$ cat config.mk
export PLATFORM = ihp-sg13g2
export DESIGN_NAME = driver_fifo_interface_flat
export DESIGN_NICKNAME = d
export VERILOG_FILES = /design/src/rtl/driver_fifo_pkg.sv /design/src/rtl/driver_fifo_interface_if.sv /design/src/rtl/sync_fifo.sv /design/src/rtl/driver_fifo_interface.sv /design/src/flat_wrapper.sv
export SDC_FILE = /design/constraint.sdc
export NUM_CORES = 1
export LEC_CHECK = 0
export ABC_AREA = 0
export BUFFER_PORTS_ARGS = -buffer_cell sg13g2_buf_2
export CORE_MARGIN = 18
export CORE_UTILIZATION = 65
export CTS_CLUSTER_SIZE = 8
export DETAILED_ROUTE_END_ITERATION = 6
export PLACE_DENSITY_LB_ADDON = 0.25
export SKIP_LAST_GASP = 1
export SLEW_MARGIN = 20
export SYNTH_ARGS = -nofsm -noshare
export SYNTH_HDL_FRONTEND = slang
export SYNTH_SLANG_ARGS = --single-unit
$ cat constraint.sdc
create_clock -name clk -period 2.36 [get_ports clk]
set_input_delay 0.118 -clock clk [delete_from_list [all_inputs] [get_ports clk]]
set_output_delay 0.118 -clock clk [all_outputs]
set_load 0.05 [all_outputs]
$ cat src/rtl/driver_fifo_pkg.sv
// Register map, bit positions and CONTROL field layout shared by the audio driver FIFO block.
package driver_fifo_pkg;

  localparam logic [1:0] REG_DATA    = 2'd0;
  localparam logic [1:0] REG_STATUS  = 2'd1;
  localparam logic [1:0] REG_CONTROL = 2'd2;

  localparam int ST_EMPTY    = 16;
  localparam int ST_FULL     = 17;
  localparam int ST_OVERFLOW = 18;

  localparam int CTRL_IRQ_EN = 16;
  localparam int CTRL_CLEAR  = 17;

  typedef struct packed {
    logic        clear;
    logic        irq_en;
    logic [15:0] threshold;
  } ctrl_t;

endpackage

$ cat src/rtl/driver_fifo_interface_if.sv
// Avalon-MM slave and Avalon-ST sink signals of the audio driver FIFO, grouped with modports.
interface driver_fifo_interface_if #(
  parameter int DATA_SIZE = 28
) ();
  logic                 chipselect;
  logic [1:0]           address;
  logic                 read;
  logic                 write;
  logic [31:0]          writedata;
  logic                 source_valid;
  logic [DATA_SIZE-1:0] source_data;
  logic                 source_ready;
  logic [31:0]          read_data;
  logic                 irq;

  modport master (
    output chipselect, address, read, write, writedata, source_valid, source_data,
    input  source_ready, read_data, irq
  );

  modport slave (
    input  chipselect, address, read, write, writedata, source_valid, source_data,
    output source_ready, read_data, irq
  );
endinterface

$ cat src/rtl/sync_fifo.sv
// Single-clock FIFO with occupancy level; clear flushes pointers and takes priority over push/pop.
module sync_fifo #(
  parameter int WIDTH = 29,
  parameter int DEPTH = 16
) (
  input  logic                     clk,
  input  logic                     rst,
  input  logic                     push,
  input  logic                     pop,
  input  logic                     clear,
  input  logic [WIDTH-1:0]         wdata,
  output logic [WIDTH-1:0]         rdata,
  output logic [$clog2(DEPTH):0]   level,
  output logic                     full,
  output logic                     empty
);
  localparam int AW = $clog2(DEPTH);
  localparam int LW = AW + 1;

  logic [WIDTH-1:0] mem [DEPTH];
  logic [AW-1:0]    wr_ptr;
  logic [AW-1:0]    rd_ptr;

  always_ff @(posedge clk or negedge rst) begin
    if (!rst) begin
      wr_ptr <= '0;
      rd_ptr <= '0;
      level  <= '0;
    end else if (clear) begin
      wr_ptr <= '0;
      rd_ptr <= '0;
      level  <= '0;
    end else begin
      if (push) wr_ptr <= wr_ptr + AW'(1);
      if (pop)  rd_ptr <= rd_ptr + AW'(1);
      case ({push, pop})
        2'b10:   level <= level + LW'(1);
        2'b01:   level <= level - LW'(1);
        default: level <= level;
      endcase
    end
  end

  // Storage carries no reset; only pointers and level define what is valid.
  always_ff @(posedge clk) begin
    if (push && !clear) mem[wr_ptr] <= wdata;
  end

  assign rdata = mem[rd_ptr];
  assign full  = (level == LW'(DEPTH));
  assign empty = (level == '0);

endmodule

$ cat src/rtl/driver_fifo_interface.sv
// Audio sample FIFO with channel tagging, CPU register access, overflow flag and level irq.
// Optional threshold interrupt enabled by defining DRIVER_FIFO_IRQ_EN.
module driver_fifo_interface
  import driver_fifo_pkg::*;
#(
  parameter int DATA_SIZE    = 28,
  parameter int DEPTH        = 16,
  parameter int NUM_CHANNELS = 2
) (
  input  logic                   clk,
  input  logic                   rst,
  driver_fifo_interface_if.slave bus
);
  localparam int CH_W = (NUM_CHANNELS > 1) ? $clog2(NUM_CHANNELS) : 1;
  localparam int W    = DATA_SIZE + CH_W;
  localparam int LW   = $clog2(DEPTH) + 1;

  logic [CH_W-1:0] ch_cnt;
  logic [W-1:0]    head;
  logic [LW-1:0]   level;
  logic [15:0]     level16;
  logic            full, empty;
  logic            rd_acc, wr_acc, push, pop, clear, ovf_set, status_rd;
  logic            overflow;
  logic [31:0]     data_word, status_word, ctrl_word, rd_next;
  ctrl_t           wr_ctrl;

  assign rd_acc    = bus.chipselect && bus.read;
  assign wr_acc    = bus.chipselect && bus.write;
  assign wr_ctrl   = ctrl_t'(bus.writedata[CTRL_CLEAR:0]);
  assign clear     = wr_acc && (bus.address == REG_CONTROL) && wr_ctrl.clear;
  assign push      = bus.source_valid && !full;
  assign ovf_set   = bus.source_valid && full;
  assign pop       = rd_acc && (bus.address == REG_DATA) && !empty;
  assign status_rd = rd_acc && (bus.address == REG_STATUS);
  assign level16   = 16'(level);

  // A pop in the full cycle cannot free space for a same-cycle push.
  assign bus.source_ready = !full;

  sync_fifo #(.WIDTH(W), .DEPTH(DEPTH)) u_fifo (
    .clk   (clk),
    .rst   (rst),
    .push  (push),
    .pop   (pop),
    .clear (clear),
    .wdata ({ch_cnt, bus.source_data}),
    .rdata (head),
    .level (level),
    .full  (full),
    .empty (empty)
  );

  always_ff @(posedge clk or negedge rst) begin
    if (!rst)        ch_cnt <= '0;
    else if (clear)  ch_cnt <= '0;
    else if (push)   ch_cnt <= (ch_cnt == CH_W'(NUM_CHANNELS - 1)) ? '0 : ch_cnt + CH_W'(1);
  end

  // A fresh overflow beats the clear-on-read of STATUS.
  always_ff @(posedge clk or negedge rst) begin
    if (!rst)           overflow <= 1'b0;
    else if (clear)     overflow <= 1'b0;
    else if (ovf_set)   overflow <= 1'b1;
    else if (status_rd) overflow <= 1'b0;
  end

`ifdef DRIVER_FIFO_IRQ_EN
  logic [15:0] threshold;
  logic        irq_en;
  logic        unused_wd;

  always_ff @(posedge clk or negedge rst) begin
    if (!rst) begin
      threshold <= '0;
      irq_en    <= 1'b0;
    end else if (wr_acc && (bus.address == REG_CONTROL)) begin
      threshold <= wr_ctrl.threshold;
      irq_en    <= wr_ctrl.irq_en;
    end
  end

  assign bus.irq   = irq_en && (threshold != '0) && (level16 >= threshold);
  assign ctrl_word = {15'd0, irq_en, threshold};
  assign unused_wd = ^bus.writedata[31:CTRL_CLEAR+1];
`else
  logic unused_wd;

  assign bus.irq   = 1'b0;
  assign ctrl_word = '0;
  assign unused_wd = ^{bus.writedata[31:CTRL_CLEAR+1], wr_ctrl.irq_en, wr_ctrl.threshold};
`endif

  always_comb begin
    data_word           = '0;
    data_word[W-1:0]    = head;
    data_word[31]       = 1'b1;
    status_word         = '0;
    status_word[15:0]   = level16;
    status_word[ST_EMPTY]    = empty;
    status_word[ST_FULL]     = full;
    status_word[ST_OVERFLOW] = overflow;
    rd_next = '0;
    case (bus.address)
      REG_DATA:    rd_next = empty ? '0 : data_word;
      REG_STATUS:  rd_next = status_word;
      REG_CONTROL: rd_next = ctrl_word;
      default:     rd_next = '0;
    endcase
  end

  always_ff @(posedge clk or negedge rst) begin
    if (!rst)        bus.read_data <= '0;
    else if (rd_acc) bus.read_data <= rd_next;
  end

endmodule
$ cat src/flat_wrapper.sv
// flat-port wrapper written by rule: the top's interface ports become plain ports
module driver_fifo_interface_flat import driver_fifo_pkg::*;
#(
  parameter int DATA_SIZE    = 28,
  parameter int DEPTH        = 16,
  parameter int NUM_CHANNELS = 2
)
  (clk, rst, bus_chipselect, bus_address, bus_read, bus_write, bus_writedata, bus_source_valid, bus_source_data, bus_source_ready, bus_read_data, bus_irq);
  driver_fifo_interface_if #(.DATA_SIZE(DATA_SIZE)) bus_i ();
  input  logic clk;
  input  logic rst;
  input wire logic [$bits(bus_i.chipselect)-1:0] bus_chipselect;
  input wire logic [$bits(bus_i.address)-1:0] bus_address;
  input wire logic [$bits(bus_i.read)-1:0] bus_read;
  input wire logic [$bits(bus_i.write)-1:0] bus_write;
  input wire logic [$bits(bus_i.writedata)-1:0] bus_writedata;
  input wire logic [$bits(bus_i.source_valid)-1:0] bus_source_valid;
  input wire logic [$bits(bus_i.source_data)-1:0] bus_source_data;
  output wire logic [$bits(bus_i.source_ready)-1:0] bus_source_ready;
  output wire logic [$bits(bus_i.read_data)-1:0] bus_read_data;
  output wire logic [$bits(bus_i.irq)-1:0] bus_irq;
  assign bus_i.chipselect = bus_chipselect;
  assign bus_i.address = bus_address;
  assign bus_i.read = bus_read;
  assign bus_i.write = bus_write;
  assign bus_i.writedata = bus_writedata;
  assign bus_i.source_valid = bus_source_valid;
  assign bus_i.source_data = bus_source_data;
  assign bus_source_ready = bus_i.source_ready;
  assign bus_read_data = bus_i.read_data;
  assign bus_irq = bus_i.irq;
  driver_fifo_interface #(.DATA_SIZE(DATA_SIZE), .DEPTH(DEPTH), .NUM_CHANNELS(NUM_CHANNELS)) u_core (.clk(clk), .rst(rst), .bus(bus_i));
endmodule
==> metrics.txt, run 1 <==
outcome=finished with violations; failing checks=max-fanout violations; effective utilization at floorplan=65.3%; worst slew pin tran=0.517 ns; synth warn=1; post-synthesis instance total=1,578; Cell Pwr Density=693 mW/mm²; Final Critical Period=2.12 ns; final hold violations=0; post-synth cell types=35; total power=35.3 mW; first-pass GRT wire length=114,000 µm; r2r setup slk=0.24 ns; n_taps=0; xor and xnor area share after synthesis=0.268%; max_slew headroom=79.4%; simple-gate share of the synthesized area=3.37%; CP arrival=2.40 ns; total grt overflow=0; clk slew on worst S/H paths=0.02 ns; CP cell instances=or4_1 -> o21ai_1 -> nor4_2 -> nand3_1 -> buf_2 -> mux2_1; Mapped Avg Cell Area=27.4 µm²; # rows=68; I/O Buffers=67; clock buffer count from CTS=81; share of layout cells above drive strength 1=8.82%; ANT cells=0; drt first pass iters=5; Initial DRC Count=658; max-fanout violation count=1; Fillers=2,304; RSZ-0062 raised after global routing=false; Worst setup SP type=flop; global-route usage over all layers=11.4%; die area=0.0865 mm²; Die W=294 µm; Worst Reg-to-Reg Cells=6; largest family of logic cells by synthesized area=multiplexers; nets@finish=2,326; ys flop type=dfrbpq_1; cell total after placement=2,146; Leak=1400 nW; CTS tree=built; r2r endpoint=u_core.u_fifo.mem[11][2]$_DFFE_PP_; fin area=0.0509 mm²; worst clock skew=0.0105 ns; Worst setup EP type=flop; fmax=472 MHz; Max FO, Critical Path=8; largest net degree at the start of global routing=17; WL final=74,200 µm; IO Pins=102; # setup viols final=0; Final Slew Violations=0; routed len/inst=32.9 µm; CP startpoint=u_core.u_fifo.level[3]$_DFFE_PN0P_; Critical Path Sink=u_core.u_fifo.mem[11][2]$_DFFE_PP_; placed cell areas=0.0467 mm²; area delta synth->final=17.6%; RR Startpoint=u_core.u_fifo.level[3]$_DFFE_PN0P_; vias post-DR=13,900; antenna violations before repair=0; WP data required=2.64 ns; final core occ=76.8%; Placer Congestion=0.466; number of remaining DRC errors=0; die height=294 µm; H-tree depth=4; Clock Latency Late Sink=0.41 ns; CP max stage cell=nand3_1; Core ar.=0.0663 mm²; Hold Path Class=input port to flop; mux contribution to synthesized area=31.5%; VDD IR max=8.44 mV; number of synthesized register bits=509; clk sink count=509; WS Path Type=flop to flop; TNS Setup=0 ns; Seq/Total Area, Yosys=57.6%; vias per std cell=6.14; vias in the first global route=15,000; Cell Area, Synth=0.0433 mm²; DP HPWL=54,000 µm; Root Driver=buf_8; max incr delay on CP=0.52 ns; post-synthesis compound-gate area fraction=1.87%; Tcrit/Tclk final=89.8%; Post-Layout Cell Count=2,257; MaxCap Viol Count=0; DRT antenna net count=0; CTS max path bufs=3
[state kept, by name, indices dropped and copies added, names as in the netlist]
register,flops
u_core.u_fifo.mem,464
u_core.bus.read_data,30
u_core.u_fifo.level,5
u_core.u_fifo.rd_ptr,4
u_core.u_fifo.wr_ptr,4
u_core.ch_cnt,1
u_core.overflow,1
[Yosys cell counts (all sizes together) (2+ instances only)]
library cell | count | share of area (%)
nor2b | 44 | 0.92
nand2 | 52 | 0.97
nand3 | 16 | 0.34
inv | 14 | 0.18
mux2 | 491 | 21
o21ai | 33 | 0.69
nor3 | 7 | 0.16
or3 | 2 | 0.059
nand4 | 6 | 0.15
nor4 | 6 | 0.28
a22oi | 5 | 0.13
a21oi | 47 | 0.99
xnor2 | 6 | 0.20
nor2 | 17 | 0.29
mux4 | 124 | 11
and2 | 3 | 0.063
xor2 | 2 | 0.067
buf | 185 | 5.2
dfrbpq | 509 | 58
nand3b | 2 | 0.059
[logic make-up after synthesis]
group | count (synthesis)
muxes | 615
DFF | 509
buffers and inverters | 199
and+or+nand+nor | 158
AOI/OAI and AO/OA | 87
xor gates and xnor gates | 8
other | 2
[metal layers]
| layer | up-vias | GRT usage, % | wire (µm) |
|---|---|---|---|
| Metal1 | 7142 | - | - |
| Metal2 | 6465 | 27.8 | 39300 |
| Metal3 | 244 | 18.5 | 33400 |
| Metal4 | 4 | 0.208 | 1490 |
| Metal5 | - | 0 | 22 |
[worst min path at each step]
stage	startpoint	endpoint	cells past startpoint	slack, ns
after floorplan	rst	u_core.bus.read_data[0]$_DFFE_PN0P_	0	0.22
after global placement	u_core.bus.read_data[9]$_DFFE_PN0P_	u_core.bus.read_data[9]$_DFFE_PN0P_	2	0.27
after detailed placement	u_core.bus.read_data[8]$_DFFE_PN0P_	u_core.bus.read_data[8]$_DFFE_PN0P_	2	0.28
after CTS	bus_read	u_core.bus.read_data[17]$_DFFE_PN0P_	4	0.002
after global routing	bus_read	u_core.bus.read_data[17]$_DFFE_PN0P_	4	0.05
final	bus_read	u_core.bus.read_data[4]$_DFFE_PN0P_	4	0.06
[final cells by class]
cell class                 instances  area, µm²  share of cell area [%]
sequential                       509      24900                    49.0
inverter                          14       78.0                   0.153
clock buffer                      82       3680                    7.22
timing repair buffer             317       2790                    5.49
tie                              467       3390                    6.66
multi-input combinational        868      16000                    31.5
[repair_timing]
action / in CTS / in global routing
hold endpoints to repair: 70 / 0
hold buffers: 29 / 0
setup buffers: 0 / 0
resized for setup: 0 / 0
[worst max-delay path, delay by kind of cell (launching register included)]
family,cells,cell delay [ns]
muxes,1,0.18
buffers and inverters,1,0.31
DFF,1,0.26
AOI/OAI and AO/OA,1,0.22
and+or+nand+nor,3,1.03
[power by group]
part | internal [mW] | switching, mW
logic | 5.53 | 3.45
registers | 17.3 | 1.51
clock network | 4.99 | 2.51
[layout by cell type, fill, tap and decap left out, drive strengths merged]
master         n
a21o           1
a21oi         47
a221oi         1
a22oi          5
and2           3
and4           1
buf          370
dfrbpq       509
dlygate4sd3   29
inv           14
mux2         491
mux4         124
nand2         52
nand2b         1
nand3         16
nand3b         2
nand4          6
nor2          17
nor2b         44
nor3           7
nor4           6
o21ai         33
or3            2
or4            1
tiehi        464
tielo          3
xnor2          6
xor2           2
[per-stage QoR]
| step | hold WS, ns | setup slack [ns] |
|---|---|---|
| global route | 0.0475 | 0.0729 |
| CTS | 0.00202 | 0.231 |
| floorplan | 0.215 | 0.949 |
| global placement | 0.271 | 0.389 |
| finish | 0.0614 | 0.242 |
| detailed placement | 0.277 | 0.284 |
Note: power is estimated with default switching activity, not from simulation.
==> run 2: changes to the inputs <==
Settings changed: ABC_AREA 0 to 1.
==> run 2 against run 1 <==
  * The run still ends with max-fanout violations unresolved
  * Maximum frequency decreased by 0.86%
  * Hold slack worse by 0.033 ns
  * Sequential power decreased by 5%
  * Final area up 1.1%
  * Worst setup slack worse by 0.018 ns
  * Synthesized cell count is 65% higher
  * Routed wire length rose by 23%
  * Highest routed layer unchanged
==> metrics.txt, run 2 <==
outcome=finished with violations (unchanged); failing checks=max-fanout violations (unchanged); CTS resizes=0 (unchanged); max incr delay on CP=0.41 ns (was 0.52 ns); clk slew on worst S/H paths=0.02 ns (about the same); simple-gate share of the synthesized area=19.3% (was 3.37%); Final Slew Violations=0 (unchanged); Core ar.=0.0670 mm² (was 0.0663 mm²); Hold Path Class=input port to asynchronous set/reset pin (was input port to flop); drt first pass iters=5 (unchanged); post-synth cell types=32 (was 35); Seq/Total Area, Yosys=56.4% (was 57.6%); Worst Reg-to-Reg Cells=10 (was 6); nets@finish=3,416 (was 2,326); xor and xnor area share after synthesis=0.0328% (was 0.268%); Worst setup EP type=flop (unchanged); sequential power share=54.1% (was 53.2%); ranking of synthesized cells by area=dfrbpq_1 56%, o21ai_1 10%, nand2_1 9.3% (was dfrbpq_1 58%, mux2_1 21%, mux4_1 11%); global-route usage over all layers=13.3% (was 11.4%); VDD IR max=12.5 mV (was 8.44 mV); ys flop type=dfrbpq_1 (unchanged); Post-synth top cells=567 x nand2_1, 509 x dfrbpq_1, 508 x o21ai_1, 199 x nand2b_1, 192 x nand3_1 (was 509 x dfrbpq_1, 491 x mux2_1, 124 x mux4_1, 100 x buf_1, 47 x a21oi_1); WP data required=2.64 ns (about the same); cell total after placement=3,239 (was 2,146); Clk pwr share=22.9% (was 21.3%); H-tree depth=4 (unchanged); Mapped Avg Cell Area=17.0 µm² (was 27.4 µm²); most common cell after layout, fill and taps aside=nand2_1 (was dfrbpq_1); CP arrival=2.42 ns (was 2.40 ns); Post-Layout Cell Count=3,347 (was 2,257); effective utilization at floorplan=66.0% (was 65.3%); RSZ-0062 raised after global routing=false (unchanged); synth warn=1 (unchanged); share of layout cells above drive strength 1=6.30% (was 8.82%); Metal3 wire length=37,400 µm (was 33,400 µm); total grt overflow=0 (unchanged); clk sink count=509 (unchanged); DRT antenna net count=0 (unchanged); WS Path Type=flop to flop (unchanged); final hold violations=0 (unchanged); max_slew headroom=79.9% (was 79.4%); # rows=68 (unchanged); clock buffer count from CTS=81 (unchanged); Yosys top cell by area=dfrbpq_1 (unchanged); worst slew pin tran=0.503 ns (was 0.517 ns); max-fanout violation count=1 (unchanged); biggest regs=u_core.u_fifo.mem: 464 flops, u_core.bus.read_data: 30 flops, u_core.u_fifo.level: 5 flops (unchanged); DP HPWL=66,300 µm (was 54,000 µm); Worst setup SP type=flop (unchanged); top-count cell post-synth=nand2_1 (was dfrbpq_1); vias per std cell=6.22 (was 6.14); CP max stage cell=nor2_1 (was nand3_1); die area=0.0881 mm² (was 0.0865 mm²); n_taps=0 (unchanged); Final Critical Period=2.14 ns (was 2.12 ns); Die W=297 µm (was 294 µm); vias post-DR=20,800 (was 13,900); largest net degree at the start of global routing=17 (unchanged); TNS Setup=0 ns (unchanged); most frequent cell on the critical path=buf_1; WL final=91,000 µm (was 74,200 µm); CTS max path bufs=3 (unchanged); MaxCap Viol Count=0 (unchanged); first-pass GRT wire length=142,000 µm (was 114,000 µm); fmax=468 MHz (was 472 MHz); # setup viols final=0 (unchanged); area delta synth->final=16.3% (was 17.6%); CP cell instances=buf_2 -> nor2_1 -> buf_1 -> buf_1 -> buf_1 -> a21oi_1 -> nand3_1 -> a21oi_1 -> nor3_1 -> a21o_1 (was or4_1 -> o21ai_1 -> nor4_2 -> nand3_1 -> buf_2 -> mux2_1); Reg with most FFs=u_core.u_fifo.mem (unchanged); post-CTS setup buffer count=0 (unchanged); crit-path leading delay family=buffers and inverters (was simple AND/OR/NAND/NOR gates); largest family of logic cells by synthesized area=simple AND/OR/NAND/NOR gates (was multiplexers); NetSw=8.49 mW (was 7.47 mW); antenna violations before repair=0 (unchanged); Cell Area, Synth=0.0442 mm² (was 0.0433 mm²); P_int=24.4 mW (was 27.8 mW); IO Pins=102 (unchanged); mux contribution to synthesized area=0.0410% (was 31.5%); Comb pwr share=23.0% (was 25.5%); worst clock skew=0.00616 ns (was 0.0105 ns); die height=297 µm (was 294 µm); routed length on Metal4=6350 µm (was 1490 µm); Initial DRC Count=1,425 (was 658); switch share=25.8% (was 21.2%); wl on Metal2=47,100 µm (was 39,300 µm); Root Driver=buf_8 (unchanged); most frequent cells in the layout=567 x nand2_1, 509 x dfrbpq_1, 508 x o21ai_1 (was 509 x dfrbpq_1, 491 x mux2_1, 464 x tiehi); CP bufs+invs=4 (was 1); post-synthesis instance total=2,607 (was 1,578); vias in the first global route=20,400 (was 15,000); number of synthesized register bits=509 (unchanged); Leak=1320 nW (was 1400 nW); Max FO, Critical Path=8 (unchanged); post-synthesis compound-gate area fraction=15.5% (was 1.87%); ANT cells=0 (unchanged); Placer Congestion=0.477 (was 0.466); I/O Buffers=67 (unchanged); final core occ=76.8% (about the same); CTS tree=built (unchanged); Clock Latency Late Sink=0.40 ns (was 0.41 ns); Tcrit/Tclk final=90.5% (was 89.8%); number of remaining DRC errors=0 (unchanged); Cell Pwr Density=640 mW/mm² (was 693 mW/mm²); routed len/inst=27.2 µm (was 32.9 µm); critical path depth in cells=10 (was 6); post-synth top area share=56.4% (was 57.6%); max reg flops=464 (unchanged)
[run 2: worst register-to-register path, stage delays in order, from the launching register on]
cell and delay (ns):
dfrbpq_1 0.25, buf_2 0.16, nor2_1 0.41, buf_1 0.29, buf_1 0.13, buf_1 0.20
a21oi_1 0.11, nand3_1 0.06, a21oi_1 0.08, nor3_1 0.19, a21o_1 0.12
[run 2: area by class of cell]
class,count,area (µm²)
Tie cell,467,3390
Clock buffer,82,3680
Sequential cell,509,24900
Inverter,67,381
Multi-Input combinational cell,1784,15400
Timing Repair Buffer,438,3630
Fill cell,2780,15600
[run 2: cell families after synthesis]
logic type	after synthesis
other	2
and+or+nand+nor	1051
buffers and inverters	312
muxes	1
DFF	509
xor gates and xnor gates	1
AOI/OAI and AO/OA	731
[run 2: routing by layer]
metal	GRT usage, %	share of wire (%)
Metal4	0.650	7.0
Metal3	19.7	41
Metal2	34.6	52
Metal5	0	0.074
[run 2: final timing paths]
check / slack (ns) / endpoint / from
worst max register to register: 0.22 / u_core.bus.read_data[12]$_DFFE_PN0P_ / u_core.u_fifo.rd_ptr[0]$_DFFE_PN0P_
worst max-delay path: 0.22 / u_core.bus.read_data[12]$_DFFE_PN0P_ / u_core.u_fifo.rd_ptr[0]$_DFFE_PN0P_
min in group clk: 0.05 / u_core.u_fifo.mem[14][7]$_DFFE_PP_ / bus_source_data[7]
worst min register to register: 0.29 / u_core.u_fifo.mem[4][21]$_DFFE_PP_ / u_core.u_fifo.mem[4][21]$_DFFE_PP_
worst min-delay path: 0.03 / u_core.bus.read_data[21]$_DFFE_PN0P_ / rst
max in group asynchronous: 1.70 / u_core.bus.read_data[13]$_DFFE_PN0P_ / rst
[run 2: power by group through the flow]
| stage | clock, mW | combinational (mW) | sequential, mW |
|---|---|---|---|
| 2_1_floorplan | 0 | 5.54 | 17.6 |
| 3_3_place_gp | 0 | 6.99 | 17.7 |
| 3_5_place_dp | 0 | 7.29 | 17.8 |
| 5_1_grt | 7.85 | 8.42 | 18.0 |
| 4_1_cts | 7.53 | 7.44 | 17.8 |
| 6_report | 7.53 | 7.58 | 17.8 |
[run 2: repair_timing]
item / CTS / global route
endpoints found under the hold margin: 49 / 0
hold buffers: 26 / 0
setup endpoints to repair: 0 / 0
[run 2: per-stage QoR]
step	cell area [µm²]	power [mW]	setup WS [ns]	hold slack, ns
after CTS	51400	32.7	0.240	0.00433
after global routing	51400	34.3	0.0816	0.00959
after floorplan	47600	23.2	1.07	0.215
after global placement	47300	24.7	0.280	0.275
after detailed placement	47300	25.1	0.263	0.279
final	51400	32.9	0.223	0.0283
==> run 3: changes to the inputs <==
Settings changed: CORE_UTILIZATION 65 to 61, RECOVER_POWER set to 50.
Clock period 2.36 ns to 2.1 ns, I/O delays scaled along.
==> run 3 against run 2 <==
  * The run still ends with max-fanout violations unresolved
  * Clock skew shrank 0.0014 ns
  * Clock-buffer cell count is the same
  * Power grew 12%
  * Flip-flop and latch count is the same
  * Sequential share of layout area shrank 0.26 points
==> metrics.txt, run 3 (same netlist as run 2, synthesis figures left out) <==
outcome=finished with violations (unchanged); failing checks=max-fanout violations (unchanged); DRT antenna net count=0 (unchanged); clock buffer count from CTS=81 (unchanged); H-tree depth=4 (unchanged); RSZ-0062 raised after global routing=false (unchanged); biggest regs=u_core.u_fifo.mem: 464 flops, u_core.bus.read_data: 30 flops, u_core.u_fifo.level: 5 flops (unchanged); max_slew headroom=82.9% (was 79.9%); max-fanout violation count=1 (unchanged); CP arrival=2.19 ns (was 2.42 ns); VDD IR max=17.5 mV (was 12.5 mV); NetSw=9.47 mW (was 8.49 mW); switch share=25.6% (was 25.8%); # setup viols final=0 (unchanged); Metal2 Resource Use GR=31.7% (was 34.6%); Worst setup SP type=flop (unchanged); CP max stage cell=buf_1 (was nor2_1); GR Util Metal3=19.2% (was 19.7%); vias post-DR=20,400 (was 20,800); cell total after placement=3,269 (was 3,239); Post-Place Setup Slack=0.0467 ns (was 0.263 ns); ANT cells=0 (unchanged); fmax=517 MHz (was 468 MHz); die area=0.0932 mm² (was 0.0881 mm²); routed len/inst=26.8 µm (was 27.2 µm); n_taps=0 (unchanged); CP bufs+invs=2 (was 4); clk sink count=509 (unchanged); Final Critical Period=1.93 ns (was 2.14 ns); first-pass GRT wire length=140,000 µm (was 142,000 µm); sequential power share=54.1% (about the same); vias per std cell=6.04 (was 6.22); Placer Congestion=0.470 (was 0.477); Max FO, Critical Path=8 (unchanged); depth of the worst hold-timing path=4; Die W=305 µm (was 297 µm); nets@finish=3,449 (was 3,416); Clk pwr share=22.9% (about the same); DP HPWL=67,300 µm (was 66,300 µm); antenna violations before repair=0 (unchanged); total power=37.0 mW (was 32.9 mW); P_int=27.5 mW (was 24.4 mW); vias in the first global route=20,300 (was 20,400); CTS tree=built (unchanged); Cell Pwr Density=715 mW/mm² (was 640 mW/mm²); effective utilization at floorplan=61.3% (was 66.0%); die height=305 µm (was 297 µm); # rows=71 (was 68); global-route usage over all layers=12.5% (was 13.3%); Core ar.=0.0721 mm² (was 0.0670 mm²); max reg flops=464 (unchanged); Reg with most FFs=u_core.u_fifo.mem (unchanged); area delta synth->final=16.9% (was 16.3%); post-layout worst setup margin=0.166 ns (was 0.223 ns); Worst setup EP type=flop (unchanged); CP cell instances=nor2_1 -> nand3_1 -> nand2_1 -> nor2_1 -> nand2_2 -> nor2b_2 -> nand2_2 -> buf_1 -> buf_1 -> o21ai_1 (was buf_2 -> nor2_1 -> buf_1 -> buf_1 -> buf_1 -> a21oi_1 -> nand3_1 -> a21oi_1 -> nor3_1 -> a21o_1); drt first pass iters=5 (unchanged); Fillers=3,258 (was 2,780); area of the multi-input gates=0.0154 mm² (about the same); total grt overflow=0 (unchanged); WS Path Type=flop to flop (unchanged); TNS Setup=0 ns (unchanged); I/O Buffers=67 (unchanged); WP data required=2.36 ns (was 2.64 ns); Initial DRC Count=1,160 (was 1,425); share of layout cells above drive strength 1=5.24% (was 6.30%); fin area=0.0517 mm² (was 0.0514 mm²); final hold violations=0 (unchanged); number of remaining DRC errors=0 (unchanged); Worst Reg-to-Reg Cells=10 (unchanged); register area=0.0249 mm² (unchanged); global routing usage on Metal4=0.619% (was 0.650%); WL final=90,600 µm (was 91,000 µm); Tcrit/Tclk final=92.1% (was 90.5%); max incr delay on CP=0.25 ns (was 0.41 ns); MaxCap Viol Count=0 (unchanged); Clock Latency Late Sink=0.40 ns (about the same); placed cell areas=0.0477 mm² (was 0.0473 mm²); worst slew pin tran=0.429 ns (was 0.503 ns); post-CTS setup buffer count=0 (unchanged); Post-Layout Cell Count=3,380 (was 3,347); most common cell after layout, fill and taps aside=nand2_1 (unchanged); largest net degree at the start of global routing=17 (unchanged); GR peak layer=Metal2 (unchanged); Hold Path Class=input port to flop (was input port to asynchronous set/reset pin); critical path depth in cells=10 (unchanged); clk slew on worst S/H paths=0.02 ns (about the same); IO Pins=102 (unchanged); most frequent cells in the layout=572 x nand2_1, 509 x dfrbpq_1, 508 x o21ai_1 (was 567 x nand2_1, 509 x dfrbpq_1, 508 x o21ai_1); crit-path leading delay family=simple AND/OR/NAND/NOR gates (was buffers and inverters); Worst Hold Slack=0.0464 ns (was 0.0283 ns); Leak=1610 nW (was 1320 nW); CTS max path bufs=3 (unchanged); Root Driver=buf_8 (unchanged); Final Slew Violations=0 (unchanged); final core occ=71.7% (was 76.8%); worst clock skew=0.00478 ns (was 0.00616 ns); Comb pwr share=23.0% (about the same)
[run 3: cell types whose count changed in the layout (fill, tap and decap cells not counted), sizes merged]
cell / change
dlygate4sd3: +3
buf: +30
[run 3: power by group through the flow]
stage	clock [mW]	sequential (mW)	combinational, mW
final	8.45	20.0	8.52
after global routing	8.83	20.2	9.50
after CTS	8.47	20.0	8.47
after detailed placement	0	20.1	8.33
after global placement	0	19.9	8.03
after floorplan	0	19.8	6.22
[run 3: path summary, 6_finish.rpt]
kind                                               startpoint  slack, ns                                    to
hold reg to reg             u_core.u_fifo.mem[0][7]$_DFFE_PP_       0.29     u_core.u_fifo.mem[0][7]$_DFFE_PP_
min in group asynchronous                                 rst       0.44  u_core.bus.read_data[17]$_DFFE_PN0P_
setup reg to reg           u_core.u_fifo.level[0]$_DFFE_PN0P_       0.17    u_core.u_fifo.mem[10][9]$_DFFE_PP_
max in group asynchronous                                 rst       1.08   u_core.u_fifo.rd_ptr[2]$_DFFE_PN0P_
setup / recovery           u_core.u_fifo.level[0]$_DFFE_PN0P_       0.17    u_core.u_fifo.mem[10][9]$_DFFE_PP_
hold / removal                                       bus_read       0.05   u_core.bus.read_data[3]$_DFFE_PN0P_
[run 3: layout make-up]
cell class                      instances  share of cell area, %
Timing Repair Buffer                  471                   7.64
Multi-Input combinational cell       1784                   29.8
Clock buffer                           82                   7.11
Inverter                               67                  0.716
Sequential cell                       509                   48.2
Tie cell                              467                   6.55
[run 3: tightest hold or removal path, stage by stage]
cell and delay, ns:
buf_2 0.06, nand2_1 0.08, a22oi_1 0.09, o21ai_1 0.05
[run 3: metal layers]
metal	share of wire (%)	wire, µm
Metal5	0.11	103
Metal4	5.3	4760
Metal3	42	38200
Metal2	52	47500
[run 3: timing repair]
action                                  4_1_cts  5_1_grt
gates resized for setup                       0        1
hold endpoints to repair                     76        0
hold buffers                                 29        0
endpoints found under the setup margin        0        9
